===== src/rtl/sprite_compositor.sv =====
// Two-stage pixel compositor: priority/colour-key layer resolve, test and solid modes,
// a frame-locked fade-out/fade-in transition and a free-running animation frame counter.
module sprite_compositor #(
    parameter int          NUM_LAYERS  = 8,
    parameter logic [23:0] TRANSPARENT = 24'hFFFFFF,
    parameter int          ANIM_FRAMES = 4,
    parameter int          ANIM_DIV    = 8,
    parameter int          FADE_MAX    = 16
) (
    input  logic                             Clk,
    input  logic                             Reset,
    input  logic                             pixel_valid,
    input  logic [9:0]                       DrawX,
    input  logic [9:0]                       DrawY,
    input  logic                             frame_start,
    input  logic [NUM_LAYERS-1:0]            layer_hit,
    input  logic [24*NUM_LAYERS-1:0]         layer_color,
    input  logic [NUM_LAYERS-1:0]            layer_key_en,
    input  logic [23:0]                      bg_color,
    input  logic [1:0]                       mode,
    input  logic                             fade_start,
    output logic [7:0]                       VGA_R,
    output logic [7:0]                       VGA_G,
    output logic [7:0]                       VGA_B,
    output logic                             pix_valid_out,
    output logic [$clog2(NUM_LAYERS):0]      win_layer,
    output logic [$clog2(ANIM_FRAMES)-1:0]   anim_frame,
    output logic                             fade_busy
);

    localparam int WIN_W       = $clog2(NUM_LAYERS) + 1;
    localparam int AF_W        = $clog2(ANIM_FRAMES);
    localparam int DIV_W       = (ANIM_DIV > 1) ? $clog2(ANIM_DIV) : 1;
    localparam int LVL_W       = $clog2(FADE_MAX) + 1;
    localparam int FADE_SHIFT  = $clog2(FADE_MAX);

    typedef enum logic [1:0] {
        FADE_IDLE,
        FADE_OUT,
        FADE_HOLD,
        FADE_IN
    } fade_state_t;

    fade_state_t        fade_state;
    logic [LVL_W-1:0]   fade_level;
    logic [DIV_W-1:0]   div_cnt;

    logic [WIN_W-1:0]   win_idx;
    logic [23:0]        win_color;
    logic [WIN_W-1:0]   mode_win;
    logic [23:0]        mode_color;
    logic [7:0]         grad_b;

    logic               s1_valid;
    logic [23:0]        s1_color;
    logic [WIN_W-1:0]   s1_win;

    // DrawY and the low DrawX bits are part of the pixel bus but unused by this block.
    logic unused_inputs;
    assign unused_inputs = ^{DrawY, DrawX[2:0]};

    assign grad_b = 8'h7F - {1'b0, DrawX[9:3]};

    // NOTE: every variable gets a default before the loop/case so no latch is inferred.
    always_comb begin
        win_idx   = '1;
        win_color = bg_color;
        // Walk from lowest priority upward so the lowest eligible index is the last write.
        for (int i = NUM_LAYERS - 1; i >= 0; i--) begin
            if (layer_hit[i] &&
                !(layer_key_en[i] && (layer_color[24*i +: 24] == TRANSPARENT))) begin
                win_idx   = WIN_W'(i);
                win_color = layer_color[24*i +: 24];
            end
        end
    end

    always_comb begin
        mode_win   = '1;
        mode_color = bg_color;
        case (mode)
            2'b00: begin
                mode_win   = win_idx;
                mode_color = win_color;
            end
            2'b01:   mode_color = {8'h7B, 8'hFF, grad_b};
            default: mode_color = bg_color;
        endcase
    end

    function automatic logic [7:0] scale(input logic [7:0] ch, input logic [LVL_W-1:0] lvl);
        return 8'(({5'd0, ch} * {8'd0, lvl}) >> FADE_SHIFT);
    endfunction

    // NOTE: sequential state uses non-blocking assignments so all registers update together.
    always_ff @(posedge Clk) begin
        if (Reset) begin
            s1_valid      <= 1'b0;
            s1_color      <= '0;
            s1_win        <= '1;
            VGA_R         <= '0;
            VGA_G         <= '0;
            VGA_B         <= '0;
            pix_valid_out <= 1'b0;
            win_layer     <= '1;
        end else begin
            // Blanked pixels carry black and the background index through the pipe.
            s1_valid      <= pixel_valid;
            s1_color      <= pixel_valid ? mode_color : 24'h000000;
            s1_win        <= pixel_valid ? mode_win : '1;
            VGA_R         <= scale(s1_color[23:16], fade_level);
            VGA_G         <= scale(s1_color[15:8],  fade_level);
            VGA_B         <= scale(s1_color[7:0],   fade_level);
            pix_valid_out <= s1_valid;
            win_layer     <= s1_win;
        end
    end

    always_ff @(posedge Clk) begin
        if (Reset) begin
            fade_state <= FADE_IDLE;
            fade_level <= LVL_W'(FADE_MAX);
            fade_busy  <= 1'b0;
        end else begin
            case (fade_state)
                FADE_IDLE: begin
                    // A coincident frame_start does not decrement on entry.
                    if (fade_start) begin
                        fade_state <= FADE_OUT;
                        fade_busy  <= 1'b1;
                    end
                end
                FADE_OUT: begin
                    if (frame_start) begin
                        fade_level <= fade_level - LVL_W'(1);
                        if (fade_level == LVL_W'(1)) fade_state <= FADE_HOLD;
                    end
                end
                FADE_HOLD: begin
                    if (frame_start) fade_state <= FADE_IN;
                end
                FADE_IN: begin
                    if (frame_start) begin
                        fade_level <= fade_level + LVL_W'(1);
                        if (fade_level == LVL_W'(FADE_MAX - 1)) begin
                            fade_state <= FADE_IDLE;
                            fade_busy  <= 1'b0;
                        end
                    end
                end
                default: begin
                    fade_state <= FADE_IDLE;
                    fade_level <= LVL_W'(FADE_MAX);
                    fade_busy  <= 1'b0;
                end
            endcase
        end
    end

    always_ff @(posedge Clk) begin
        if (Reset) begin
            div_cnt    <= '0;
            anim_frame <= '0;
        end else if (frame_start) begin
            if (div_cnt == DIV_W'(ANIM_DIV - 1)) begin
                div_cnt    <= '0;
                anim_frame <= (anim_frame == AF_W'(ANIM_FRAMES - 1)) ? '0 : anim_frame + AF_W'(1);
            end else begin
                div_cnt <= div_cnt + DIV_W'(1);
            end
        end
    end

endmodule

===== config.mk =====
export PLATFORM = ihp-sg13g2
export DESIGN_NAME = sprite_compositor
export DESIGN_NICKNAME = d
export VERILOG_FILES = /design/src/rtl/sprite_compositor.sv
export SDC_FILE = /design/constraint.sdc
export NUM_CORES = 1
export LEC_CHECK = 0
export BUFFER_PORTS_ARGS = -buffer_cell sg13g2_buf_1
export CAP_MARGIN = 10
export CORE_ASPECT_RATIO = 1.75
export CORE_MARGIN = 20
export CORE_UTILIZATION = 35
export DETAILED_ROUTE_END_ITERATION = 10
export MAX_ROUTING_LAYER = Metal4
export RECOVER_POWER = 25
export SYNTH_ARGS = -nofsm -noshare
export SYNTH_HDL_FRONTEND = slang
export SYNTH_SLANG_ARGS = --single-unit

===== constraint.sdc =====
create_clock -name Clk -period 2.15 [get_ports Clk]
set_clock_uncertainty 0.05 [all_clocks]
set_input_delay 0.215 -clock Clk [delete_from_list [all_inputs] [get_ports Clk]]
set_output_delay 0.215 -clock Clk [all_outputs]
set_load 0.02 [all_outputs]

## Word level (Yosys, flattened, before mapping)

Cells that the tools add are included.

- Bitwise operators: 2
- Multiplexer cells: 33
- Div/mod/pow operators: 0
- Add/subtract/negate cells: 5
- Equality and inequality tests: 22
- Reduce and logical (&&, ||, !) cells: 34
- Shift operators: 0
- Multiply operators: 3
- Order comparisons: 0

Operator list:

| operator | count |
|---|---|
| equality test 24 bit (second input constant) | 8 |
| two-way mux 24 bit | 8 |
| one-hot mux 24 bit (2 select lines) | 1 |
| multiplier 8 x 5 -> 12 bit | 3 |
| two-way mux 4 bit | 8 |
| logical AND 1 bit | 16 |
| two-way mux 2 bit | 7 |
| != test 2 bit (second input constant) | 6 |
| two-way mux 5 bit | 2 |
| one-hot mux 5 bit (2 select lines) | 1 |
| zero test 1 bit | 8 |
| one-hot mux 2 bit (4 select lines) | 1 |
| subtractor 7 x 7 -> 8 bit (first input constant) | 1 |
| equality test 2 bit (second input constant) | 3 |
| AND reduction 6 bit | 1 |
| adder 5 x 1 -> 5 bit (second input constant) | 1 |
| equality test 5 x 1 -> 1 bit (second input constant) | 1 |
| equality test 5 x 4 -> 1 bit (second input constant) | 1 |
| subtractor 5 x 1 -> 5 bit (second input constant) | 1 |
| equality test 2 x 1 -> 1 bit (second input constant) | 2 |
| zero test 2 bit | 2 |
| AND reduction 4 bit | 1 |
| nonzero test 2 bit | 2 |
| adder 3 x 1 -> 3 bit (second input constant) | 1 |
| other kinds (10) | 13 |

- Output and inout bits: 32
- Bits in writable memories: 0
- Word-level logic and storage cells: 112
- Memories: 0
- Bits in registers: 71
- Bits in latches: 0
- ROM bits: 0

## Longest topological paths before layout

Gate-level depths: netlist of run 1.

- Depth after elaboration: 13
- Mapped depth: 18
- Depth with buffers taken out: 13

## Least setup slack after synthesis of run 1

Ideal clock, no wire load.

- Path kind: flip-flop to flip-flop
- Start: register fade_level[3]
- End: register VGA_G[7]
- Clock period less this slack: 2.246 ns
- Cell stages (with the launch flop): 17
- Library setup time: 0.122 ns
- Data arrival time: 2.074 ns
- Setup slack: -0.096 ns
- Cell sequence: dfrbpq_1 -> buf_8 -> buf_8 -> a22oi_1 -> o21ai_1 -> xnor2_1 -> xor2_1 -> a21oi_1 -> mux2_1 -> a21o_1 -> a221oi_1 -> buf_2 -> nor4_1 -> nor4_1 -> nand3_1 -> nand2_1 -> mux2_1

- Word-level cells in the longest chain between the ends: 1

Ends and longest elaborated chain:

| item | line | RTL |
|---|---|---|
| start, declared | 45 | `logic [LVL_W-1:0] fade_level;` |
| start signal, assigned | 122 | `fade_level <= LVL_W'(FADE_MAX);` |
| start signal, assigned | 135 | `fade_level <= fade_level - LVL_W'(1);` |
| start signal, assigned | 144 | `fade_level <= fade_level + LVL_W'(1);` |
| multiplier 8 x 5 -> 12 bit | 92 | `return 8'(({5'd0, ch} * {8'd0, lvl}) >> FADE_SHIFT);` |
| end signal, assigned | 112 | `VGA_G <= scale(s1_color[15:8], fade_level);` |
| end, declared | 23 | `output logic [7:0] VGA_G,` |

Every way passes these cells.
A chain may end at the register's enable or synchronous reset.

## Worst setup path after layout of run 1

- Start: register fade_level[4]
- End: register VGA_G[5]

Same word-level chain as after synthesis.

==> qor.txt, run 1 <==
status: complete, but fails checks
violated checks: max-fanout violations, negative setup slack
sequential power share: 39.5%
Crit-path slowest cell: sg13g2_dfrbpq_2
total routing resource utilization after global routing: 14.9%
Detailed Route WL: 57.4 mm
peak supply drop: 0.0139 V
setup repair after global routing missed its margin: true
switching power of the nets: 1.22 mW
I/O pin count: 291
core footprint: 48000 µm²
gate count of the mapped netlist: 1444
Crit Path Class: register to register
part of the power in the clock network: 34.4%
signed area change from the synthesized netlist to the final layout: 42.1%
worst-path cell chain: buf_8 -> buf_1 -> nand3b_1 -> a21o_1 -> a21o_1 -> buf_1 -> a22oi_1 -> buf_2 -> nor3_2 -> o21ai_1 -> a21oi_1 -> a221oi_1 -> buf_2 -> nor3_2 -> nor4_2 -> mux2_1 -> xnor2_1 -> nor2_1
filler cell count: 2978
num tapcells: 0
share of cells above drive strength 1: 7.66%
MaxCap Viol Count: 0
hold buffer count at CTS: 0
H-tree lvl count: 4
dominant cell by count in the synthesized netlist: sg13g2_nand2_1
buffer levels on the longest clock path: 2
Arr. time, crit path: 2400 ps
worst-margin pin slew: 302 ps
number of buffers inserted by port buffering: 277
Switching Share: 25.3%
kind of capture point of the worst setup path: register
count of state elements after synthesis: 71
highest attainable clock frequency: 424 MHz
CP startpoint kind: register
yosys synthesis warning count: 1
wire length of the first global-routing pass: 83.9 mm
number of buffers created by CTS: 17
gp weighted congestion: 0.890
largest area contributor in the netlist: sg13g2_dfrbpq_1
critical path data required time: 2200 ps
count of final hold-check violations: 0
relative contribution of combinational cells to total power: 26.2%
most used flip-flop cell after synthesis: sg13g2_dfrbpq_1
Avg WL per Cell: 25.5 µm
combined buffer and inverter count along the critical path: 5
die boundary height: 333 µm
routed length on Metal3: 22.2 mm
count of clock tree sinks: 71
final-report setup violation count: 12
syn avg cell area: 11.9 µm²
cell internal pwr: 3.59 mW
root buffer cell: sg13g2_buf_16
Worst path max stage delay: 250 ps
number of nets with antenna violations after detailed routing: 0
standard cell area after detailed placement: 22400 µm²
Vias/cell: 5.97
number of max-fanout violations in the final report: 1
CTS clk-pin slew, worst paths: 30 ps
sequential share of the synthesized area: 20.3%
leakage power: 1590 nW
drt first-iter violations: 1109
max-slew headroom at the worst pin: 87.9%
DRC violation count after routing: 0
footprint of the flip-flops and latches: 3490 µm²
synth top area cells: sg13g2_dfrbpq_1 20%, sg13g2_xnor2_1 8.6%, sg13g2_nand2_1 8.3%
synth cell count leaders: 196 x sg13g2_nand2_1, 156 x sg13g2_o21ai_1, 118 x sg13g2_nor2_1
effective utilization at floorplan: 35.7%
nets@finish: 2497
clock tree from TritonCTS: built
final period demand of the worst path: 2360 ps
number of max-slew violations in the final report: 0
min setup slack post-route: -206 ps
Worst Hold Class: primary input to register
clock insertion delay at the later pin of the skew report: 220 ps
portion of synthesized cell area occupied by the leading cell type: 20.3%
full die area: 69000 µm²
maximum number of pins on one net before global-route repair: 17
HPWL reported at the end of detailed placement: 49.6 mm
number of antenna violations at the first check in global routing: 0
vias in the first global route: 12300
final instance area: 24400 µm²
die width: 207 µm
maximum net fanout on the critical path: 8
cell family with the largest share of critical-path delay: compound AO/OA/AOI/OAI gates
crit share post-route: 110%
row cnt: 76
remaining global-route overflow: 0
setup TNS after final layout: -1870 ps
number of distinct standard cells referenced by the synthesized netlist: 34
cell area power density: 198 nW/µm²
first-pass iteration count of the detailed router: 5
area of the multi-input gates: 12400 µm²
total via count in the routed design: 13400
WL Metal2: 28.7 mm
Metal4 Wirelength: 6.44 mm
count of inserted antenna diode cells: 0
Post-Synthesis Cell Area: 17100 µm²
-- path summary, 6_finish.rpt --
| kind | from | to | slack [ps] | cells after the start |
|---|---|---|---|---|
| worst min register to register | s1_win[0] | win_layer[0] | 230 | 1 |
| worst max register to register | fade_level[4] | VGA_G[5] | -210 | 18 |
| worst max-delay path | fade_level[4] | VGA_G[5] | -210 | 18 |
| worst min-delay path | bg_color[12] | s1_color[12] | 170 | 3 |
-- cell usage in the layout, fill, tap and decap left out, drive strengths merged --
| cell type | count |
|---|---|
| a21o | 25 |
| a21oi | 103 |
| a221oi | 66 |
| a22oi | 33 |
| and2 | 41 |
| and3 | 5 |
| and4 | 7 |
| buf | 837 |
| dfrbpq | 71 |
| inv | 75 |
| mux2 | 40 |
| nand2 | 197 |
| nand2b | 40 |
| nand3 | 34 |
| nand3b | 18 |
| nand4 | 55 |
| nor2 | 120 |
| nor2b | 18 |
| nor3 | 36 |
| nor4 | 18 |
| o21ai | 156 |
| or2 | 28 |
| or3 | 4 |
| or4 | 3 |
| tiehi | 71 |
| xnor2 | 101 |
| xor2 | 43 |
-- final cells by class --
| class | count | share of cell area [%] |
|---|---|---|
| clock inverters | 9 | 0.201 |
| tie cells | 71 | 2.12 |
| clock buffers | 17 | 3.17 |
| flip-flops and latches | 71 | 14.3 |
| multi-input cells | 1191 | 51.1 |
| repair buffers | 820 | 27.6 |
| inverters | 66 | 1.48 |
-- sequential cells by signal (all words and copies together) (netlist names) --
signal         flops
s1_color          24
VGA_B              8
VGA_G              8
VGA_R              8
fade_level         5
s1_win             4
win_layer          4
div_cnt            3
anim_frame         2
fade_state         2
fade_busy          1
pix_valid_out      1
s1_valid           1
-- stage by stage --
stage / power, mW / utilization, % / hold WS, ps / cells / worst slack (ps)
5_1_grt: 5.03 / 50.7 / 135 / 2245 / -383
6_report: 4.81 / 50.7 / 166 / 2245 / -206
3_3_place_gp: 3.03 / 46.7 / 225 / 2156 / -304
2_1_floorplan: 2.58 / - / 196 / 1514 / -80.0
4_1_cts: 4.80 / 49.7 / 140 / 2238 / -149
3_5_place_dp: 3.06 / 46.7 / 225 / 2156 / -341
-- layer usage --
metal   global-route usage, %  part of all wire, %
Metal2                   28.6                   50
Metal5                      -                    0
Metal4                   1.39                   11
Metal3                   14.7                   39
-- tightest hold or removal path, cell delays in order --
cell,delay (ps)
sg13g2_buf_1,70
sg13g2_inv_1,40
sg13g2_a221oi_1,60
-- kinds of logic after synthesis --
logic type,Yosys count,share of synthesized area [%]
other,1,0.0423
flip-flops,71,20.3
AND/OR/NAND/NOR,624,31.6
buffers and inverters,181,8.37
AO/OA/AOI/OAI,383,23.2
XOR/XNOR,144,12.2
multiplexers,40,4.23
-- repair_timing --
item / CTS / global route
gates resized for setup: 35 / 66
pin swaps: 67 / 62
setup endpoints to repair: 17 / 38
setup buffers: 56 / 23
-- power groups by stage --
stage / clock [mW] / sequential [mW] / combinational (mW)
2_1_floorplan: 0 / 1.90 / 0.678
3_3_place_gp: 0 / 1.91 / 1.12
3_5_place_dp: 0 / 1.91 / 1.15
4_1_cts: 1.70 / 1.90 / 1.20
5_1_grt: 1.75 / 1.90 / 1.37
6_report: 1.65 / 1.90 / 1.26
(Power assumes the default switching activity.)
==> run 2: changes to the inputs <==
==> constraint.sdc (replaced) <==
create_clock -name Clk -period 2.8 [get_ports Clk]
set_clock_uncertainty 0.05 [all_clocks]
set_input_delay 0.28 -clock Clk [delete_from_list [all_inputs] [get_ports Clk]]
set_output_delay 0.28 -clock Clk [all_outputs]
set_load 0.02 [all_outputs]
==> run 2 against run 1 <==
Against the previous run:
- first-iteration DRC count decreased by 35%
- largest cell class unchanged
- setup slack improved by 390 ps
- sequential power decreased by 23%
- count of clock-buffer cells in the layout unchanged
- register-to-register slack improved by 390 ps
- global-route usage decreased by 1.5 points
- the flow finishes with violations (max-fanout violations)
- design area decreased by 16%
==> qor.txt, run 2 (synthesized netlist as in run 1, its figures left out) <==
status: complete, but fails checks
violated checks: max-fanout violations
number of buffers inserted by port buffering: 277 (unchanged)
total power draw: 3.47 mW (-28%)
placed cell count: 1819 (-16%)
total routing resource utilization after global routing: 13.3% (-1.5 points)
count of final hold-check violations: 0 (unchanged)
Worst Hold Class: register to register
highest-count cells in the layout ignoring fill and taps: 401 x sg13g2_buf_1, 196 x sg13g2_nand2_1, 156 x sg13g2_o21ai_1
reg-to-reg setup timing slack: 190 ps (+390 ps)
number of nets with antenna violations after detailed routing: 0 (unchanged)
cell area power density: 169 nW/µm² (-14%)
worst-path cell chain: buf_2 -> buf_2 -> a22oi_1 -> o21ai_1 -> xor2_1 -> xnor2_1 -> o21ai_1 -> and2_1 -> a21o_1 -> a221oi_1 -> buf_2 -> nor4_1 -> nor4_2 -> nand3_1 -> nand2_1 -> mux2_1
reg2reg start: fade_level[4]
Post-Route Hold Slack: 226 ps (+60.7 ps)
Detailed Route WL: 51.0 mm (-11%)
cell internal pwr: 2.62 mW (-27%)
number of buffers created by CTS: 17 (unchanged)
most used cell along the critical path: sg13g2_buf_2
MaxCap Viol Count: 0 (unchanged)
leading cell type in the layout, fill and taps excluded: sg13g2_buf_1
WHS Path Cells: 1 (-2)
relative contribution of combinational cells to total power: 22.0% (-4.2 points)
CP startpoint kind: register
full die area: 69000 µm² (unchanged)
footprint of the flip-flops and latches: 3480 µm² (-0.36%)
filler cell count: 3190 (+7.1%)
final instance area: 20600 µm² (-16%)
hold path start: s1_valid
wire length of the first global-routing pass: 74.7 mm (-11%)
first-pass iteration count of the detailed router: 5 (unchanged)
area of the multi-input gates: 12200 µm² (-1.7%)
row cnt: 76 (unchanged)
number of max-fanout violations in the final report: 1 (unchanged)
Arr. time, crit path: 2670 ps (+270 ps)
vias in the first global route: 10900 (-11%)
nets@finish: 2100 (-16%)
DRC violation count after routing: 0 (unchanged)
Avg WL per Cell: 27.6 µm (+8.0%)
standard cell area after detailed placement: 19700 µm² (-12%)
flip-flop count of the largest register, all copies and words added: 24 (unchanged)
max-slew headroom at the worst pin: 83.2% (-4.8 points)
final-report setup violation count: 0 (-12)
remaining global-route overflow: 0 (unchanged)
maximum net fanout on the critical path: 8 (unchanged)
number of max-slew violations in the final report: 0 (unchanged)
combined buffer and inverter count along the critical path: 3 (-2)
crit share post-route: 93.3% (-16 points)
end of the worst register-to-register path: VGA_G[7]
setup TNS after final layout: 0 ps (+1870 ps)
gp weighted congestion: 0.896 (+0.69%)
core footprint: 48000 µm² (unchanged)
maximum number of pins on one net before global-route repair: 17 (unchanged)
CTS clk-pin slew, worst paths: 30 ps (about the same)
HPWL reported at the end of detailed placement: 45.2 mm (-8.8%)
Crit-path slowest cell: sg13g2_dfrbpq_1
final period demand of the worst path: 2610 ps (+256 ps)
cell family with the largest share of critical-path delay: compound AO/OA/AOI/OAI gates
Switching Share: 24.6% (-0.71 points)
number of antenna violations at the first check in global routing: 0 (unchanged)
worst-case reg-to-reg path depth: 16 (-2)
count of inserted antenna diode cells: 0 (unchanged)
Crit Path Class: register to register
peak supply drop: 0.0210 V (+52%)
leakage power: 1770 nW (+12%)
I/O pin count: 291 (unchanged)
total via count in the routed design: 11500 (-14%)
post-placement setup slack: 90.4 ps (+431 ps)
min setup slack post-route: 188 ps (+394 ps)
Layout Cells excl Fill: 1848 (-18%)
signed area change from the synthesized netlist to the final layout: 19.9%
clock tree from TritonCTS: built
buffer levels on the longest clock path: 2 (unchanged)
die width: 207 µm (unchanged)
switching power of the nets: 0.856 mW (-30%)
H-tree lvl count: 4 (unchanged)
clock insertion delay at the later pin of the skew report: 220 ps (about the same)
die boundary height: 333 µm (unchanged)
largest register by flop count: s1_color
Worst path max stage delay: 270 ps (+20 ps)
kind of capture point of the worst setup path: register
critical path data required time: 2850 ps (+650 ps)
setup repair after global routing missed its margin: false
highest attainable clock frequency: 383 MHz (-9.8%)
num tapcells: 0 (unchanged)
worst-margin pin slew: 422 ps (+120 ps)
share of cells above drive strength 1: 2.54% (-5.1 points)
count of clock tree sinks: 71 (unchanged)
drt first-iter violations: 722 (-35%)
part of the power in the clock network: 36.1% (+1.7 points)
Vias/cell: 6.25 (+4.7%)
post-layout util: 42.8% (-7.9 points)
sequential power share: 41.9% (+2.4 points)
effective utilization at floorplan: 35.7% (unchanged)
end of the worst hold path: pix_valid_out
root buffer cell: sg13g2_buf_16
-- run 2: changes by cell type in the layout (fill, tap and decap cells not counted), moves of 9 or more --
| cell | change |
|---|---|
| sg13g2_a21oi_2 | -9 |
| sg13g2_buf_1 | -316 |
| sg13g2_buf_2 | -44 |
| sg13g2_a21oi_1 | +9 |
| sg13g2_buf_4 | -11 |
| sg13g2_buf_8 | -21 |
-- run 2: how the worst max path moves through the flow --
stage,start,to,depth (start not counted)
floorplan,fade_level[3],VGA_G[7],16
global placement,fade_level[4],VGA_G[7],15
detailed placement,fade_level[4],VGA_G[7],16
CTS,fade_level[4],VGA_G[7],16
global route,fade_level[4],VGA_G[7],16
finish,fade_level[4],VGA_G[7],16
-- run 2: power by group through the flow --
stage | registers (mW) | clock network (mW) | logic, mW
after floorplan | 1.46 | 0 | 0.516
after global placement | 1.47 | 0 | 0.740
after detailed placement | 1.47 | 0 | 0.752
after CTS | 1.46 | 1.29 | 0.754
after global routing | 1.46 | 1.33 | 0.844
final | 1.46 | 1.25 | 0.764
-- run 2: metal layers --
layer,track usage (%),up-vias,routed length (µm)
Metal5,-,-,0
Metal3,14.0,503,21200
Metal1,-,5834,-
Metal4,1.06,0,4290
Metal2,24.8,5210,25600
-- run 2: timing repair --
item / 4_1_cts / 5_1_grt
gates resized for setup: 0 / 2
endpoints found under the setup margin: 0 / 1
setup buffers: 0 / 3
hold endpoints to repair: 0 / 0
hold buffers: 0 / 0
-- run 2: final cells by class --
cell class	instances	area share [%]
clock buffers	17	3.75
multi-input cells	1191	59.5
repair buffers	423	15.3
flip-flops and latches	71	16.9
tie cells	71	2.51
clock inverters	9	0.238
inverters	66	1.75
==> run 3: changes to the inputs <==
--- a/config.mk
+++ b/config.mk
@@ -11,7 +11,9 @@
 export CORE_MARGIN = 20
 export CORE_UTILIZATION = 35
 export DETAILED_ROUTE_END_ITERATION = 10
+export HOLD_SLACK_MARGIN = 0.1
 export MAX_ROUTING_LAYER = Metal4
+export PLACE_DENSITY = 0.53
 export RECOVER_POWER = 25
 export SYNTH_ARGS = -nofsm -noshare
 export SYNTH_HDL_FRONTEND = slang
==> run 3 against run 2 <==
Against the previous run:
- the flow still finishes with violations (max-fanout violations)
- utilization increased by 0.42 points
- non-clock buffer count increased by 21
- first-iteration DRC count increased by 7.9%
- combinational power increased by 1%
- count of clock-buffer cells in the layout unchanged
- critical endpoint is now VGA_R[6]
- largest cell class unchanged
- critical path type unchanged
==> qor.txt, run 3 (synthesized netlist as in run 1, its figures left out) <==
HPWL reported at the end of detailed placement: 46.7 mm (+3.2%)
number of buffers inserted by port buffering: 277 (unchanged)
remaining global-route overflow: 0 (unchanged)
total routing resource utilization after global routing: 13.7% (+0.37 points)
Avg WL per Cell: 28.2 µm (+2.3%)
row cnt: 76 (unchanged)
Vias/cell: 6.14 (-1.7%)
wire length of the first global-routing pass: 75.8 mm (+1.6%)
maximum net fanout on the critical path: 8 (unchanged)
final instance area: 20800 µm² (+0.97%)
worst-margin pin slew: 365 ps (-57.7 ps)
count of inserted antenna diode cells: 0 (unchanged)
standard cell area after detailed placement: 19800 µm² (+0.44%)
flip-flop count of the largest register, all copies and words added: 24 (unchanged)
gp weighted congestion: 0.868 (-3.1%)
number of max-fanout violations in the final report: 1 (unchanged)
maximum number of pins on one net before global-route repair: 17 (unchanged)
post-layout util: 43.3% (+0.42 points)
kind of capture point of the worst setup path: register
final period demand of the worst path: 2630 ps (+17.1 ps)
Post-Route Hold Slack: 190 ps (-36.6 ps)
H-tree lvl count: 4 (unchanged)
effective utilization at floorplan: 35.7% (unchanged)
post-placement setup slack: 107 ps (+16.4 ps)
area of the multi-input gates: 12200 µm² (+0.10%)
setup repair after global routing missed its margin: false
CP startpoint kind: register
num tapcells: 0 (unchanged)
die width: 207 µm (unchanged)
share of cells above drive strength 1: 3.16% (+0.61 points)
violated checks: max-fanout violations
highest-count cells in the layout ignoring fill and taps: 415 x sg13g2_buf_1, 196 x sg13g2_nand2_1, 156 x sg13g2_o21ai_1
Worst Hold Class: primary input to register
routed length on Metal3: 21.9 mm (+3.3%)
max-slew headroom at the worst pin: 85.5% (+2.3 points)
crit share post-route: 93.9% (+0.61 points)
first-pass iteration count of the detailed router: 5 (unchanged)
Arr. time, crit path: 2680 ps (about the same)
drt first-iter violations: 779 (+7.9%)
MaxCap Viol Count: 0 (unchanged)
full die area: 69000 µm² (unchanged)
number of nets with antenna violations after detailed routing: 0 (unchanged)
WL Metal2: 26.8 mm (+5.0%)
hold buffer count at CTS: 0 (unchanged)
number of buffers created by CTS: 17 (unchanged)
Metal4 Wirelength: 4.07 mm (-5.1%)
filler cell count: 3224 (+1.1%)
signed area change from the synthesized netlist to the final layout: 21.1%
nets@finish: 2121 (+1.0%)
number of max-slew violations in the final report: 0 (unchanged)
clock insertion delay at the later pin of the skew report: 220 ps (about the same)
I/O pin count: 291 (unchanged)
cell area power density: 169 nW/µm² (-0.22%)
min setup slack post-route: 171 ps (-17.1 ps)
leakage power: 1750 nW (-1.3%)
Crit Path Class: register to register
setup TNS after final layout: 0 ps (unchanged)
peak supply drop: 0.0121 V (-42%)
core footprint: 48000 µm² (unchanged)
count of final hold-check violations: 0 (unchanged)
critical path data required time: 2850 ps (about the same)
final-report setup violation count: 0 (unchanged)
highest attainable clock frequency: 380 MHz (-0.65%)
total via count in the routed design: 11500 (-0.54%)
root buffer cell: sg13g2_buf_16
die boundary height: 333 µm (unchanged)
DRC violation count after routing: 0 (unchanged)
buffer levels on the longest clock path: 2 (unchanged)
CTS clk-pin slew, worst paths: 20 ps (about the same)
largest register by flop count: s1_color
clock tree from TritonCTS: built
vias in the first global route: 10900 (-0.77%)
number of antenna violations at the first check in global routing: 1 (+1)
count of clock tree sinks: 71 (unchanged)
footprint of the flip-flops and latches: 3480 µm² (+0.16%)
Detailed Route WL: 52.8 mm (+3.4%)
leading cell type in the layout, fill and taps excluded: sg13g2_buf_1
status: complete, but fails checks
run 3: cell types whose count changed in the layout (fill, tap and decap cells not counted):
| cell | change |
|---|---|
| sg13g2_buf_1 | +14 |
| sg13g2_buf_2 | +4 |
| sg13g2_nor3_2 | +1 |
| sg13g2_buf_4 | +3 |
| sg13g2_a21oi_1 | -1 |
| sg13g2_a21oi_2 | +1 |
| sg13g2_nor3_1 | -1 |
| sg13g2_dfrbpq_2 | +3 |
| sg13g2_dfrbpq_1 | -3 |
run 3: layout make-up:
| cell class | instances | share of cell area [%] |
|---|---|---|
| tie cells | 71 | 2.48 |
| flip-flops and latches | 71 | 16.8 |
| repair buffers | 444 | 16.1 |
| clock buffers | 17 | 3.72 |
| multi-input cells | 1191 | 59.0 |
| clock inverters | 9 | 0.236 |
| inverters | 66 | 1.73 |
run 3: worst max-delay path, stage by stage (launching register included):
cell             delay, ps
sg13g2_dfrbpq_2        240
sg13g2_buf_1           140
sg13g2_buf_1           170
sg13g2_buf_1           140
sg13g2_nand2_1          80
sg13g2_o21ai_1          50
sg13g2_nand3_1         160
sg13g2_xor2_1          190
sg13g2_xnor2_1         160
sg13g2_a21oi_1          60
sg13g2_or3_1           180
sg13g2_o21ai_1         170
sg13g2_a221oi_1        160
sg13g2_o21ai_1         170
sg13g2_nand2_1         120
sg13g2_o21ai_1         110
sg13g2_and4_1          160
run 3: final timing paths:
kind | startpoint | to | slack, ps | depth (start not counted)
max | fade_level[3] | VGA_R[6] | 170 | 16
min | Reset | VGA_R[2] | 190 | 2
max reg2reg | fade_level[3] | VGA_R[6] | 170 | 16
min reg2reg | s1_valid | pix_valid_out | 210 | 1
run 3: per-stage QoR:
step,power [mW],std cells
6_report,3.50,1869
5_1_grt,3.67,1869
4_1_cts,3.53,1854
3_5_place_dp,2.23,1828
3_3_place_gp,2.22,1828
2_1_floorplan,1.97,1514
run 3: power breakdown:
part | internal (mW) | switching [mW]
Sequential | 1.42 | 0.0334
Combinational | 0.316 | 0.458
Clock | 0.884 | 0.383
Total | 2.62 | 0.874
run 3: per-layer routing:
| metal | GRT usage [%] | part of all wire [%] |
|---|---|---|
| Metal2 | 25.7 | 51 |
| Metal3 | 14.4 | 41 |
| Metal4 | 0.940 | 7.7 |
| Metal5 | - | 0 |
run 3: repair_timing:
item,4_1_cts,5_1_grt
resized for setup,0,7
setup buffers,0,15
endpoints found under the setup margin,0,10
